File: src/rtl/jmp_cond_unit.sv
// Jump-condition unit: latched flag bank plus saturating loop counter resolve JMP_sel into the J bit for INS.
// Latency: J is combinational; captured flags and counter updates appear after the next clk edge. No backpressure.
module jmp_cond_unit #(
    parameter int NFLAG = 8,
    parameter int IDX_W = 3,
    parameter int CNT_W = 8
) (
    input  logic               clk,
    input  logic               rst,
    input  logic [IDX_W+2:0]   JMP_sel,
    input  logic               JMP_en,
    input  logic [NFLAG-1:0]   FLAG_in,
    input  logic [NFLAG-1:0]   FLAG_we,
    input  logic               CNT_ld,
    input  logic [CNT_W-1:0]   CNT_din,
    output logic               J,
    output logic [NFLAG-1:0]   FLAG_q,
    output logic [CNT_W-1:0]   CNT_out,
    output logic               CNT_Z
);

    typedef enum logic [2:0] {
        OP_NONE = 3'd0,
        OP_JUMP = 3'd1,
        OP_JFS  = 3'd2,
        OP_JNFS = 3'd3,
        OP_JFL  = 3'd4,
        OP_JNFL = 3'd5,
        OP_LOOP = 3'd6,
        OP_RSVD = 3'd7
    } op_e;

    op_e              op;
    logic [IDX_W-1:0] idx;
    logic             fs;
    logic             fl;
    logic             cnt_zero;
    logic             cnt_gt1;
    logic             cnt_dec;
    logic             j_raw;

    assign op  = op_e'(JMP_sel[IDX_W+2:IDX_W]);
    assign idx = JMP_sel[IDX_W-1:0];

    always_ff @(posedge clk or posedge rst) begin
        if (rst) begin
            FLAG_q <= '0;
        end else begin
            FLAG_q <= (FLAG_q & ~FLAG_we) | (FLAG_in & FLAG_we);
        end
    end

    // Indices beyond the implemented flag bank read as zero on both paths.
    always_comb begin
        fs = 1'b0;
        fl = 1'b0;
        for (int i = 0; i < NFLAG; i++) begin
            if (idx == IDX_W'(i)) begin
                fs = FLAG_q[i];
                fl = FLAG_in[i];
            end
        end
    end

    assign cnt_zero = (CNT_out == '0);
    assign cnt_gt1  = (CNT_out > CNT_W'(1));
    assign cnt_dec  = JMP_en && (op == OP_LOOP) && !cnt_zero;
    assign CNT_Z    = cnt_zero;

    // Load wins over decrement; decrement stops at zero so the loop cannot re-arm by wrapping.
    always_ff @(posedge clk or posedge rst) begin
        if (rst) begin
            CNT_out <= '0;
        end else if (CNT_ld) begin
            CNT_out <= CNT_din;
        end else if (cnt_dec) begin
            CNT_out <= CNT_out - CNT_W'(1);
        end
    end

    always_comb begin
        j_raw = 1'b0;
        case (op)
            OP_NONE: j_raw = 1'b0;
            OP_JUMP: j_raw = 1'b1;
            OP_JFS:  j_raw = fs;
            OP_JNFS: j_raw = ~fs;
            OP_JFL:  j_raw = fl;
            OP_JNFL: j_raw = ~fl;
            OP_LOOP: j_raw = cnt_gt1;
            OP_RSVD: j_raw = 1'b0;
            default: j_raw = 1'b0;
        endcase
    end

    assign J = j_raw & ~rst;

endmodule

File: config.mk
export PLATFORM = ihp-sg13g2
export DESIGN_NAME = jmp_cond_unit
export DESIGN_NICKNAME = d
export VERILOG_FILES = /design/src/rtl/jmp_cond_unit.sv
export SDC_FILE = /design/constraint.sdc
export NUM_CORES = 1
export LEC_CHECK = 0
export ABC_CLOCK_PERIOD_IN_PS = 1800
export BUFFER_PORTS_ARGS = -buffer_cell sg13g2_buf_2
export CAP_MARGIN = 20
export CORE_MARGIN = 20
export CORE_UTILIZATION = 45
export DETAILED_ROUTE_END_ITERATION = 6
export GPL_TIMING_DRIVEN = 0
export PLACE_DENSITY = 0.88
export SYNTH_ARGS = -nofsm -noshare
export SYNTH_HDL_FRONTEND = slang
export SYNTH_SLANG_ARGS = --single-unit
export TNS_END_PERCENT = 10
File: constraint.sdc
create_clock -name clk -period 1.8 [get_ports clk]
set_input_delay 0.36 -clock clk [delete_from_list [all_inputs] [get_ports clk]]
set_output_delay 0.36 -clock clk [all_outputs]
set_load 0.1 [all_outputs]
==> results of run 1 <==
==> cells in the final DEF (no fill, tap or decap) <==
cell type,Yosys,layout
nand2_1,8,7
xnor2_1,1,1
inv_1,5,5
nor4_1,1,1
nor4_2,2,2
a22oi_1,1,1
a21oi_1,2,2
nor2b_1,1,1
nor3_2,0,1
nor2_1,5,5
xor2_1,3,3
mux2_1,15,15
nand2_2,1,2
o21ai_1,9,9
and3_1,2,2
nor3_1,4,3
mux4_1,2,2
buf_4,2,4
buf_1,1,2
dfrbpq_1,16,16
a21o_1,1,1
and2_1,1,1
nand3_1,2,2
nand3b_1,3,3
or4_1,1,1
nand2b_2,1,1
buf_2,0,54
nand4_1,3,3
==> cell usage after synthesis <==
master    instances
nand3b_1          3
xnor2_1           1
nand4_1           3
buf_1             1
inv_1             5
and2_1            1
nor4_1            1
nand2b_2          1
buf_4             2
mux2_1           15
a21oi_1           2
nor2_1            5
nor2b_1           1
nand2_2           1
dfrbpq_1         16
or4_1             1
nand2_1           8
and3_1            2
nor3_1            4
nor4_2            2
a21o_1            1
xor2_1            3
mux4_1            2
a22oi_1           1
o21ai_1           9
nand3_1           2
==> final cells by class <==
cell class | count | area, µm²
Multi-Input combinational cell | 69 | 898
Clock buffer | 5 | 45.4
Sequential cell | 16 | 784
Timing Repair Buffer | 52 | 481
Fill cell | 186 | 1240
Inverter | 5 | 27.2
Buffer | 3 | 36.3
==> how the worst max path moves through the flow <==
stage          cells after the start  end                    from
6_report                           8    J                     rst
5_1_grt                            8    J                     rst
4_1_cts                            6    J  CNT_out[3]$_DFFE_PP0P_
3_5_place_dp                       8    J                     rst
3_3_place_gp                       7    J              JMP_sel[0]
2_1_floorplan                      5    J  CNT_out[3]$_DFFE_PP0P_
==> registers in the layout, indices dropped and copies added, names as in the netlist <==
signal and count:
CNT_out 8, FLAG_q 8
==> cells by family (layout without fill, tap and decap cells) <==
logic type,count (synthesis),in the layout,synth area share (%)
muxes,17,17,20.1
AOI/OAI and AO/OA,13,13,7.11
buffers and inverters,8,65,3.66
DFF,16,16,45.2
xor gates and xnor gates,4,4,3.35
and+or+nand+nor,35,35,20.6
==> power groups by stage <==
stage                     logic [mW]  registers (mW)  clock network [mW]
final                          0.269           0.534               0.131
after CTS                      0.267           0.534               0.134
after global routing           0.281           0.537               0.145
after detailed placement       0.266           0.539                   0
after floorplan               0.0781           0.653                   0
after global placement         0.260           0.538                   0
==> routing by layer <==
metal	share of wire [%]	vias up	wire length, µm
Metal4	1.5	0	66
Metal1	-	463	-
Metal3	48	14	2070
Metal2	50	432	2140
Metal5	0	-	0
==> worst min-delay path: stages (launching register included) <==
cell and delay, ns:
dfrbpq_1 0.20, o21ai_1 0.05, o21ai_1 0.05
==> metrics by stage <==
step,worst slack [ns],TNS (ns),power [mW],std cells,util (%)
after floorplan,-0.0197,-0.0197,0.731,93,-
after global placement,0.0967,0,0.797,142,62.3
after detailed placement,-0.165,-0.165,0.806,145,62.9
after CTS,0.00105,0,0.935,150,64.3
after global routing,0.0273,0,0.964,150,64.7
final,0.0965,0,0.934,150,64.7
==> repair_timing <==
| item | 4_1_cts | 5_1_grt |
|---|---|---|
| setup endpoints to repair | 1 | 1 |
| gates resized for setup | 2 | 3 |
| setup buffers | 0 | 0 |
| hold endpoints to repair | 0 | 0 |
| pin swaps | 0 | 0 |
==> results.yml, run 1 <==
run_status:
  status: "finished clean"
clock_tree:
  cts.path.max_buffers: 2
  clk_pin_slew_ns: 0.05
  cts_tree: "done"
  cts_root_buf: "buf_2"
  cts_hold_buf: 0
  cts.sinks: 16
  clk_latency_ns: 0.18
  cts-htree-levels: 2
  cts_buffers: 5
sta:
  setup-violations-final: 0
  drv_slew: 0
  slew_headroom_pct: 89.6
  rsz0062_at_grt: "no"
  finClkSkew_ns: 0.00566
  worst_pin_slew_ns: 0.261
  fin_crit_ns: 1.70
  holdWs_ns: 0.335
  max_freq_mhz: 587
  hold_viol_final: 0
  drv_fanout: 0
  post-route-period-util_pct: 94.6
synth:
  synth_seq_area_share_pct: 45.2
  syn_area_per_cell_um2: 18.7
  yosys_warnings: 1
  synth_top_area_cell: "dfrbpq_1"
  synth-seq-cells: 16
  syn_inst: 93
  yosys-top-cells-area: "dfrbpq_1 45%, mux2_1 16%, o21ai_1 4.7%"
  netlist_area_mm2: 0.00173
  synth_nets: 127
  synth_cell_types: 26
  synth_top_area_share_pct: 45.2
worst_setup_path:
  rr_worst_depth: 4
  cp_slowest_cell: "buf_4"
  cpPeakStageDelay_ns: 0.18
  r2r_start: "CNT_out[1]$_DFFE_PP0P_"
  worstSetupPathType: "in -> out"
  r2r-end: "CNT_out[5]$_DFFE_PP0P_"
  start_kind: "primary input"
  critPathBufInv: 5
  r2r_slack_ns: 0.74
  crit_chain: "buf_2 > inv_1 > buf_4 > buf_2 > nand3b_1 > a21oi_1 > or4_1 > buf_4"
  cp_data_required_time_ns: 1.44
  path_delay_family: "buffers and inverters"
  cp_max_fo: 8
  endpoint_kind: "output port"
  worstPathArrival_ns: 1.34
drt:
  wirelength_mm: 4.27
  drt-initial-drc-count: 62
  ant_nets: 0
  drt-vias-per-instance: 6.06
  first_pass_iters: 4
  drc: 0
  dr_total_vias: 909
  post_drt_wl_per_cell_um: 28.5
global_routing:
  antenna_found_initial: 0
  grtUsagemetal3_pct: 9.68
  metal2_usage_pct: 13.9
  track_usage_pct: 5.76
  grt_util_metal4_pct: 0
  busiest_layer: "Metal2"
  grt_pass1_vias: 968
  grt_pass1_wl_mm: 6.49
  overflow: 0
  grt_max_degree: 9
flow_run:
  maxCapViolations: 0
power:
  p_sw_mw: 0.283
  swShare_pct: 30.3
  clockPowerShare_pct: 14.1
  p_per_area_mw_per_mm2: 411
  intPower_mw: 0.651
  vdd_drop_max_uv: 6210
  p_seq_share_pct: 57.1
  p_leak_nw: 91.0
  power_frac_comb_pct: 28.8
floorplanning:
  start_util_pct: 49.4
  n_tap_cell: 0
  fp.dieW_um: 102
  io_pins: 52
  core_mm2: 0.00351
  rows: 15
  die_y_um: 102
  dieArea_mm2: 0.0104
finish:
  syn_to_final_growth_pct: 31.0
  final_nets: 186
  design_area_mm2: 0.00227
  antenna_cells: 0
  drive_gt1_share_pct: 42.7
hold_path:
  holdPathEnd: "CNT_out[7]$_DFFE_PP0P_"
  hold_path_depth: 2
  hp-class: "reg -> reg"
  worstHoldStart: "CNT_out[7]$_DFFE_PP0P_"
placed_design:
  port_buffers: 49
  gp_congestion: 0.561
  placed_area_mm2: 0.00221
  dp.final_hpwl_mm: 3.51
No activity file was read; power rests on OpenSTA's default activity.
==> inputs of run 2 (changes only) <==
--- a/config.mk
+++ b/config.mk
@@ -7,12 +7,14 @@
 export LEC_CHECK = 0
 export ABC_CLOCK_PERIOD_IN_PS = 1800
 export BUFFER_PORTS_ARGS = -buffer_cell sg13g2_buf_2
-export CAP_MARGIN = 20
+export CELL_PAD_IN_SITES_DETAIL_PLACEMENT = 1
+export CELL_PAD_IN_SITES_GLOBAL_PLACEMENT = 2
 export CORE_MARGIN = 20
-export CORE_UTILIZATION = 45
+export CORE_UTILIZATION = 32
 export DETAILED_ROUTE_END_ITERATION = 6
 export GPL_TIMING_DRIVEN = 0
-export PLACE_DENSITY = 0.88
+export MAX_ROUTING_LAYER = Metal4
+export PLACE_DENSITY = 0.95
 export SYNTH_ARGS = -nofsm -noshare
 export SYNTH_HDL_FRONTEND = slang
 export SYNTH_SLANG_ARGS = --single-unit
==> results.yml, run 2 (synthesis gave the netlist of run 1 again) <==
run_status:
  status: "finished clean"
global_routing:
  grt_pass1_wl_mm: 6.96
  overflow: 0
  grt_max_degree: 9
  antenna_found_initial: 0
  grt_pass1_vias: 954
  track_usage_pct: 7.37
sta:
  hold_viol_final: 0
  drv_fanout: 0
  finClkSkew_ns: 0.00561
  slew_headroom_pct: 88.9
  drv_slew: 0
  setup-violations-final: 0
  post-route-period-util_pct: 94.5
  fin_crit_ns: 1.70
  worst_pin_slew_ns: 0.277
  max_freq_mhz: 588
placed_design:
  dp.final_hpwl_mm: 3.92
  placed_area_mm2: 0.00221
  dp_cells: 145
  gp_congestion: 0.694
  port_buffers: 49
clock_tree:
  cts_buffers: 5
  clk_latency_ns: 0.19
  cts-htree-levels: 2
  cts_tree: "done"
  clk_pin_slew_ns: 0.03
  cts_hold_buf: 0
  cts.sinks: 16
  cts_root_buf: "buf_4"
  cts.path.max_buffers: 2
floorplanning:
  n_tap_cell: 0
  core_mm2: 0.00500
  rows: 18
  dieArea_mm2: 0.0129
  io_pins: 52
  start_util_pct: 34.7
  die_y_um: 114
  fp.dieW_um: 114
power:
  power_frac_comb_pct: 27.6
  swShare_pct: 29.3
  clockPowerShare_pct: 18.6
  intPower_mw: 0.702
  p_leak_nw: 166
  p_sw_mw: 0.291
  p_per_area_mw_per_mm2: 430
  power_mw: 0.993
  vdd_drop_max_uv: 2180
  p_seq_share_pct: 53.8
finish:
  stdcell_count: 151
  nFillCells: 360
  antenna_cells: 0
  final_cell_mix: "47 x buf_2, 16 x dfrbpq_1, 15 x mux2_1"
  final_common_cell: "buf_2"
  area.sequential_um2: 784
  design_area_mm2: 0.00231
  largest_registers: "CNT_out (8), FLAG_q (8)"
  multi_input_area_um2: 898
  syn_to_final_growth_pct: 33.3
  drive_gt1_share_pct: 41.1
  final_nets: 187
worst_setup_path:
  cpPeakStageDelay_ns: 0.22
  worstPathArrival_ns: 1.34
  cp_data_required_time_ns: 1.44
  endpoint_kind: "output port"
  critical_path.startpoint: "JMP_sel[1]"
  cp_max_fo: 6
  crit_end: "J"
  start_kind: "primary input"
  cp_slowest_cell: "or4_1"
  crit_chain: "buf_4 > mux2_1 > a22oi_1 > nand4_1 > and3_1 > or4_1 > buf_8"
  worstSetupPathType: "in -> out"
  r2r_start: "CNT_out[1]$_DFFE_PP0P_"
  r2r-end: "CNT_out[5]$_DFFE_PP0P_"
  rr_worst_depth: 4
  r2r_slack_ns: 0.72
drt:
  ant_nets: 0
  post_drt_wl_per_cell_um: 30.4
  drt-vias-per-instance: 5.77
  wl_metal4_um: 30
  wirelength_mm: 4.59
  first_pass_iters: 4
  dr_wl_metal3_mm: 1.77
  metal2_length_mm: 2.79
  top_layer: "Metal4"
  drc: 0
  drt-initial-drc-count: 49
  dr_total_vias: 871
hold_path:
  hp-class: "reg -> reg"
flow_run:
  maxCapViolations: 0
==> run 2: cell type report <==
class                      count  area share [%]
sequential                    16            33.9
multi-input combinational     69            38.9
clock buffer                   5            3.14
buffer                         3            1.57
inverter                       5            1.18
timing repair buffer          53            21.4
==> run 2: metrics by stage <==
stage	setup slack (ns)	util (%)	hold slack, ns	setup TNS (ns)
5_1_grt	-0.00970	46.3	0.330	-0.00970
4_1_cts	0.0313	45.7	0.333	0
6_report	0.0988	46.3	0.333	0
2_1_floorplan	-0.0197	-	0.456	-0.0197
3_3_place_gp	0.0828	43.8	0.311	0
3_5_place_dp	0.0343	44.2	0.325	0
==> run 2: repair_timing <==
item	4_1_cts	5_1_grt
setup buffers	0	1
resized for setup	1	3
endpoints found under the setup margin	1	1
pin swaps	0	5
==> run 2: metal layers <==
layer | vias to the layer above | track usage, %
Metal1 | 470 | -
Metal2 | 390 | 15.4
Metal3 | 11 | 6.90
Metal4 | 0 | 0
Metal5 | - | -
==> run 2: power by group through the flow <==
stage | Combinational [mW] | Clock (mW) | Sequential [mW]
after floorplan | 0.0781 | 0 | 0.653
after global placement | 0.263 | 0 | 0.537
after detailed placement | 0.270 | 0 | 0.540
after CTS | 0.271 | 0.189 | 0.535
after global routing | 0.289 | 0.204 | 0.539
final | 0.274 | 0.185 | 0.535
==> run 2: how the worst min path moves through the flow <==
| stage | start | end | slack [ns] | depth (start not counted) |
|---|---|---|---|---|
| CTS | CNT_din[3] | CNT_out[3]$_DFFE_PP0P_ | 0.33 | 3 |
| detailed placement | FLAG_q[0]$_DFF_PP0_ | FLAG_q[0]$_DFF_PP0_ | 0.33 | 1 |
| global placement | CNT_out[7]$_DFFE_PP0P_ | CNT_out[7]$_DFFE_PP0P_ | 0.31 | 2 |
| global route | CNT_din[7] | CNT_out[7]$_DFFE_PP0P_ | 0.33 | 3 |
| finish | FLAG_q[3]$_DFF_PP0_ | FLAG_q[3]$_DFF_PP0_ | 0.33 | 1 |
| floorplan | CNT_ld | CNT_out[2]$_DFFE_PP0P_ | 0.46 | 2 |
==> run 2: worst max-delay path: cells and delay by family <==
| family | cells | cell delay [ns] |
|---|---|---|
| AO/OA/AOI/OAI | 1 | 0.11 |
| multiplexers | 1 | 0.16 |
| buffers and inverters | 2 | 0.20 |
| AND/OR/NAND/NOR | 3 | 0.50 |
==> inputs of run 3 (changes only) <==
--- a/config.mk
+++ b/config.mk
@@ -5,12 +5,14 @@
 export SDC_FILE = /design/constraint.sdc
 export NUM_CORES = 1
 export LEC_CHECK = 0
+export ABC_AREA = 1
 export ABC_CLOCK_PERIOD_IN_PS = 1800
 export BUFFER_PORTS_ARGS = -buffer_cell sg13g2_buf_2
 export CELL_PAD_IN_SITES_DETAIL_PLACEMENT = 1
 export CELL_PAD_IN_SITES_GLOBAL_PLACEMENT = 2
 export CORE_MARGIN = 20
-export CORE_UTILIZATION = 32
+export CORE_UTILIZATION = 31
+export CTS_CLUSTER_SIZE = 5
 export DETAILED_ROUTE_END_ITERATION = 6
 export GPL_TIMING_DRIVEN = 0
 export MAX_ROUTING_LAYER = Metal4
==> results.yml, run 3 <==
power:
  p_sw_mw: 0.339
  p_leak_nw: 203
  clockPowerShare_pct: 20.4
  p_seq_share_pct: 51.3
  vdd_drop_max_uv: 6670
  swShare_pct: 31.9
  p_per_area_mw_per_mm2: 416
  intPower_mw: 0.724
  power_frac_comb_pct: 28.3
hold_path:
  hp-class: "reg -> reg"
synth:
  synth_common_cells: "24 x nor2_1, 20 x nand2_1, 16 x dfrbpq_1"
  synth_seq_area_share_pct: 40.2
  synth-seq-cells: 16
  synth_most_common_cell: "nor2_1"
  synth_nets: 175
  synth_cell_types: 21
  synth_xor_area_share_pct: 0.745
  syn_area_per_cell_um2: 13.8
  yosys_warnings: 1
  synth_comb_area_leader: "simple AND/OR/NAND/NOR gates"
  syn_inst: 141
  synthFlopType: "dfrbpq_1"
  synth_mux_area_share_pct: 7.45
  synth_compound_area_share_pct: 6.05
  synth_top_area_share_pct: 40.2
  yosys-top-cells-area: "dfrbpq_1 40%, nor2_1 8.9%, mux2_1 7.4%"
  yosys.area_share.simple_pct: 39.9
  netlist_area_mm2: 0.00195
  synth_top_area_cell: "dfrbpq_1"
worst_setup_path:
  r2r_slack_ns: 0.61
  crit_chain: "buf_4 > buf_2 > nor2_1 > nand3_1 > nand2_1 > nor2_1 > nand2_1 > nand2_1 > nand3_1 > nor2_1 > nor2b_2 > buf_4"
  path_delay_family: "simple AND/OR/NAND/NOR gates"
  critical_path.startpoint: "JMP_sel[1]"
  cp_max_fo: 8
  cpPeakStageDelay_ns: 0.13
  r2r-end: "CNT_out[2]$_DFFE_PP0P_"
  cp.depth: 12
  start_kind: "primary input"
  critPathBufInv: 3
  cp_slowest_cell: "nor2_1"
  endpoint_kind: "output port"
  worstSetupPathType: "in -> out"
  worstPathArrival_ns: 1.35
  crit_end: "J"
  cp_data_required_time_ns: 1.44
  r2r_start: "CNT_out[0]$_DFFE_PP0P_"
  rr_worst_depth: 10
sta:
  slew_headroom_pct: 90.4
  worst_pin_slew_ns: 0.242
  setup-violations-final: 0
  fin_crit_ns: 1.71
  drv_slew: 0
  max_freq_mhz: 586
  post-route-period-util_pct: 94.9
  drv_fanout: 0
  rsz0062_at_grt: "no"
  hold_viol_final: 0
  finClkSkew_ns: 0.000215
  finalSetupTns_ns: 0
drt:
  drt-vias-per-instance: 5.65
  metal2_length_mm: 3.04
  wirelength_mm: 5.45
  dr_total_vias: 1152
  ant_nets: 0
  drc: 0
  dr_wl_metal3_mm: 2.36
  first_pass_iters: 4
  drt-initial-drc-count: 48
  wl_metal4_um: 44
  post_drt_wl_per_cell_um: 26.7
floorplanning:
  dieArea_mm2: 0.0142
  die_y_um: 119
  start_util_pct: 32.7
  n_tap_cell: 0
  fp.dieW_um: 119
  core_mm2: 0.00595
  io_pins: 52
  rows: 20
global_routing:
  track_usage_pct: 7.62
  antenna_found_initial: 0
  grt_pass1_wl_mm: 8.28
  grt_pass1_vias: 1237
  grt_max_degree: 9
  overflow: 0
finish:
  multi_input_area_mm2: 0.00106
  final_common_cell: "buf_2"
  drive_gt1_share_pct: 38.7
  area.sequential_um2: 797
  largest_registers: "CNT_out (8), FLAG_q (8)"
  final_cell_mix: "50 x buf_2, 24 x nor2_1, 20 x nand2_1"
  antenna_cells: 0
  nFillCells: 460
  syn_to_final_growth_pct: 31.3
  final_nets: 237
  design_area_mm2: 0.00256
clock_tree:
  postCtsSetupBuffers: 0
  clk_pin_slew_ns: 0.04
  cts.path.max_buffers: 2
  cts_tree: "done"
  cts_hold_buf: 0
  cts_root_buf: "buf_4"
  cts-htree-levels: 2
  cts_buffers: 5
  clk_latency_ns: 0.19
  cts.sinks: 16
placed_design:
  placed_area_mm2: 0.00245
  dp.final_hpwl_mm: 4.60
  gp_congestion: 0.689
  port_buffers: 49
run_status:
  status: "finished clean"
flow_run:
  maxCapViolations: 0
run 3: cell count changes after synthesis, moves of 3 or more:
| cell | change |
|---|---|
| nor2_1 | +19 |
| nand2_1 | +12 |
| nand3_1 | +12 |
| mux2_1 | -7 |
| nor2_2 | +6 |
| a21oi_1 | +4 |
| nand4_1 | +4 |
| nor2b_1 | +4 |
| inv_1 | +3 |
| nor3_1 | +3 |
run 3: worst min path at each step:
| stage | from | to | slack (ns) | cells past startpoint |
|---|---|---|---|---|
| 2_1_floorplan | CNT_out[6]$_DFFE_PP0P_ | CNT_out[6]$_DFFE_PP0P_ | 0.46 | 2 |
| 3_3_place_gp | CNT_out[5]$_DFFE_PP0P_ | CNT_out[5]$_DFFE_PP0P_ | 0.31 | 2 |
| 3_5_place_dp | FLAG_q[3]$_DFF_PP0_ | FLAG_q[3]$_DFF_PP0_ | 0.32 | 1 |
| 4_1_cts | FLAG_q[3]$_DFF_PP0_ | FLAG_q[3]$_DFF_PP0_ | 0.34 | 1 |
| 5_1_grt | CNT_din[0] | CNT_out[0]$_DFFE_PP0P_ | 0.34 | 3 |
| 6_report | FLAG_q[1]$_DFF_PP0_ | FLAG_q[1]$_DFF_PP0_ | 0.34 | 1 |
run 3: power by group through the flow:
stage	registers [mW]	clock network [mW]	logic, mW
2_1_floorplan	0.675	0	0.0873
3_3_place_gp	0.548	0	0.291
3_5_place_dp	0.550	0	0.301
4_1_cts	0.546	0.223	0.303
5_1_grt	0.549	0.236	0.319
6_report	0.546	0.217	0.301
run 3: repair_timing:
action,4_1_cts,5_1_grt
endpoints found under the hold margin,0,0
pin swaps,0,0
gates resized for setup,2,2
setup endpoints to repair,1,1
cloned,0,0
run 3: cell families after synthesis:
| family | after synthesis |
|---|---|
| flip-flops | 16 |
| AO/OA/AOI/OAI | 13 |
| multiplexers | 8 |
| XOR/XNOR | 1 |
| buffers and inverters | 13 |
| AND/OR/NAND/NOR | 90 |
run 3: metal layers:
layer,vias up,track usage (%),share of wire (%)
Metal2,531,14.5,56
Metal3,9,8.18,43
Metal5,-,-,0
Metal4,0,0,0.81
Metal1,612,-,-
run 3: metrics by stage:
stage          power, mW  setup slack (ns)  hold WS (ns)  utilization, %  instances
2_1_floorplan      0.763           0.00397         0.456               -        141
3_3_place_gp       0.839             0.158         0.314            40.5        190
3_5_place_dp       0.851           -0.0972         0.323            41.2        196
4_1_cts             1.07            0.0106         0.338            42.9        204
5_1_grt             1.10         0.0000183         0.341            43.0        204
6_report            1.06            0.0925         0.337            43.0        204
run 3: cell type report:
class / count / share of cell area [%]
clock buffers: 8 / 3.69
repair buffers: 55 / 19.4
inverters: 10 / 2.91
multi-input cells: 112 / 41.4
plain buffers: 3 / 1.42
flip-flops and latches: 16 / 31.1
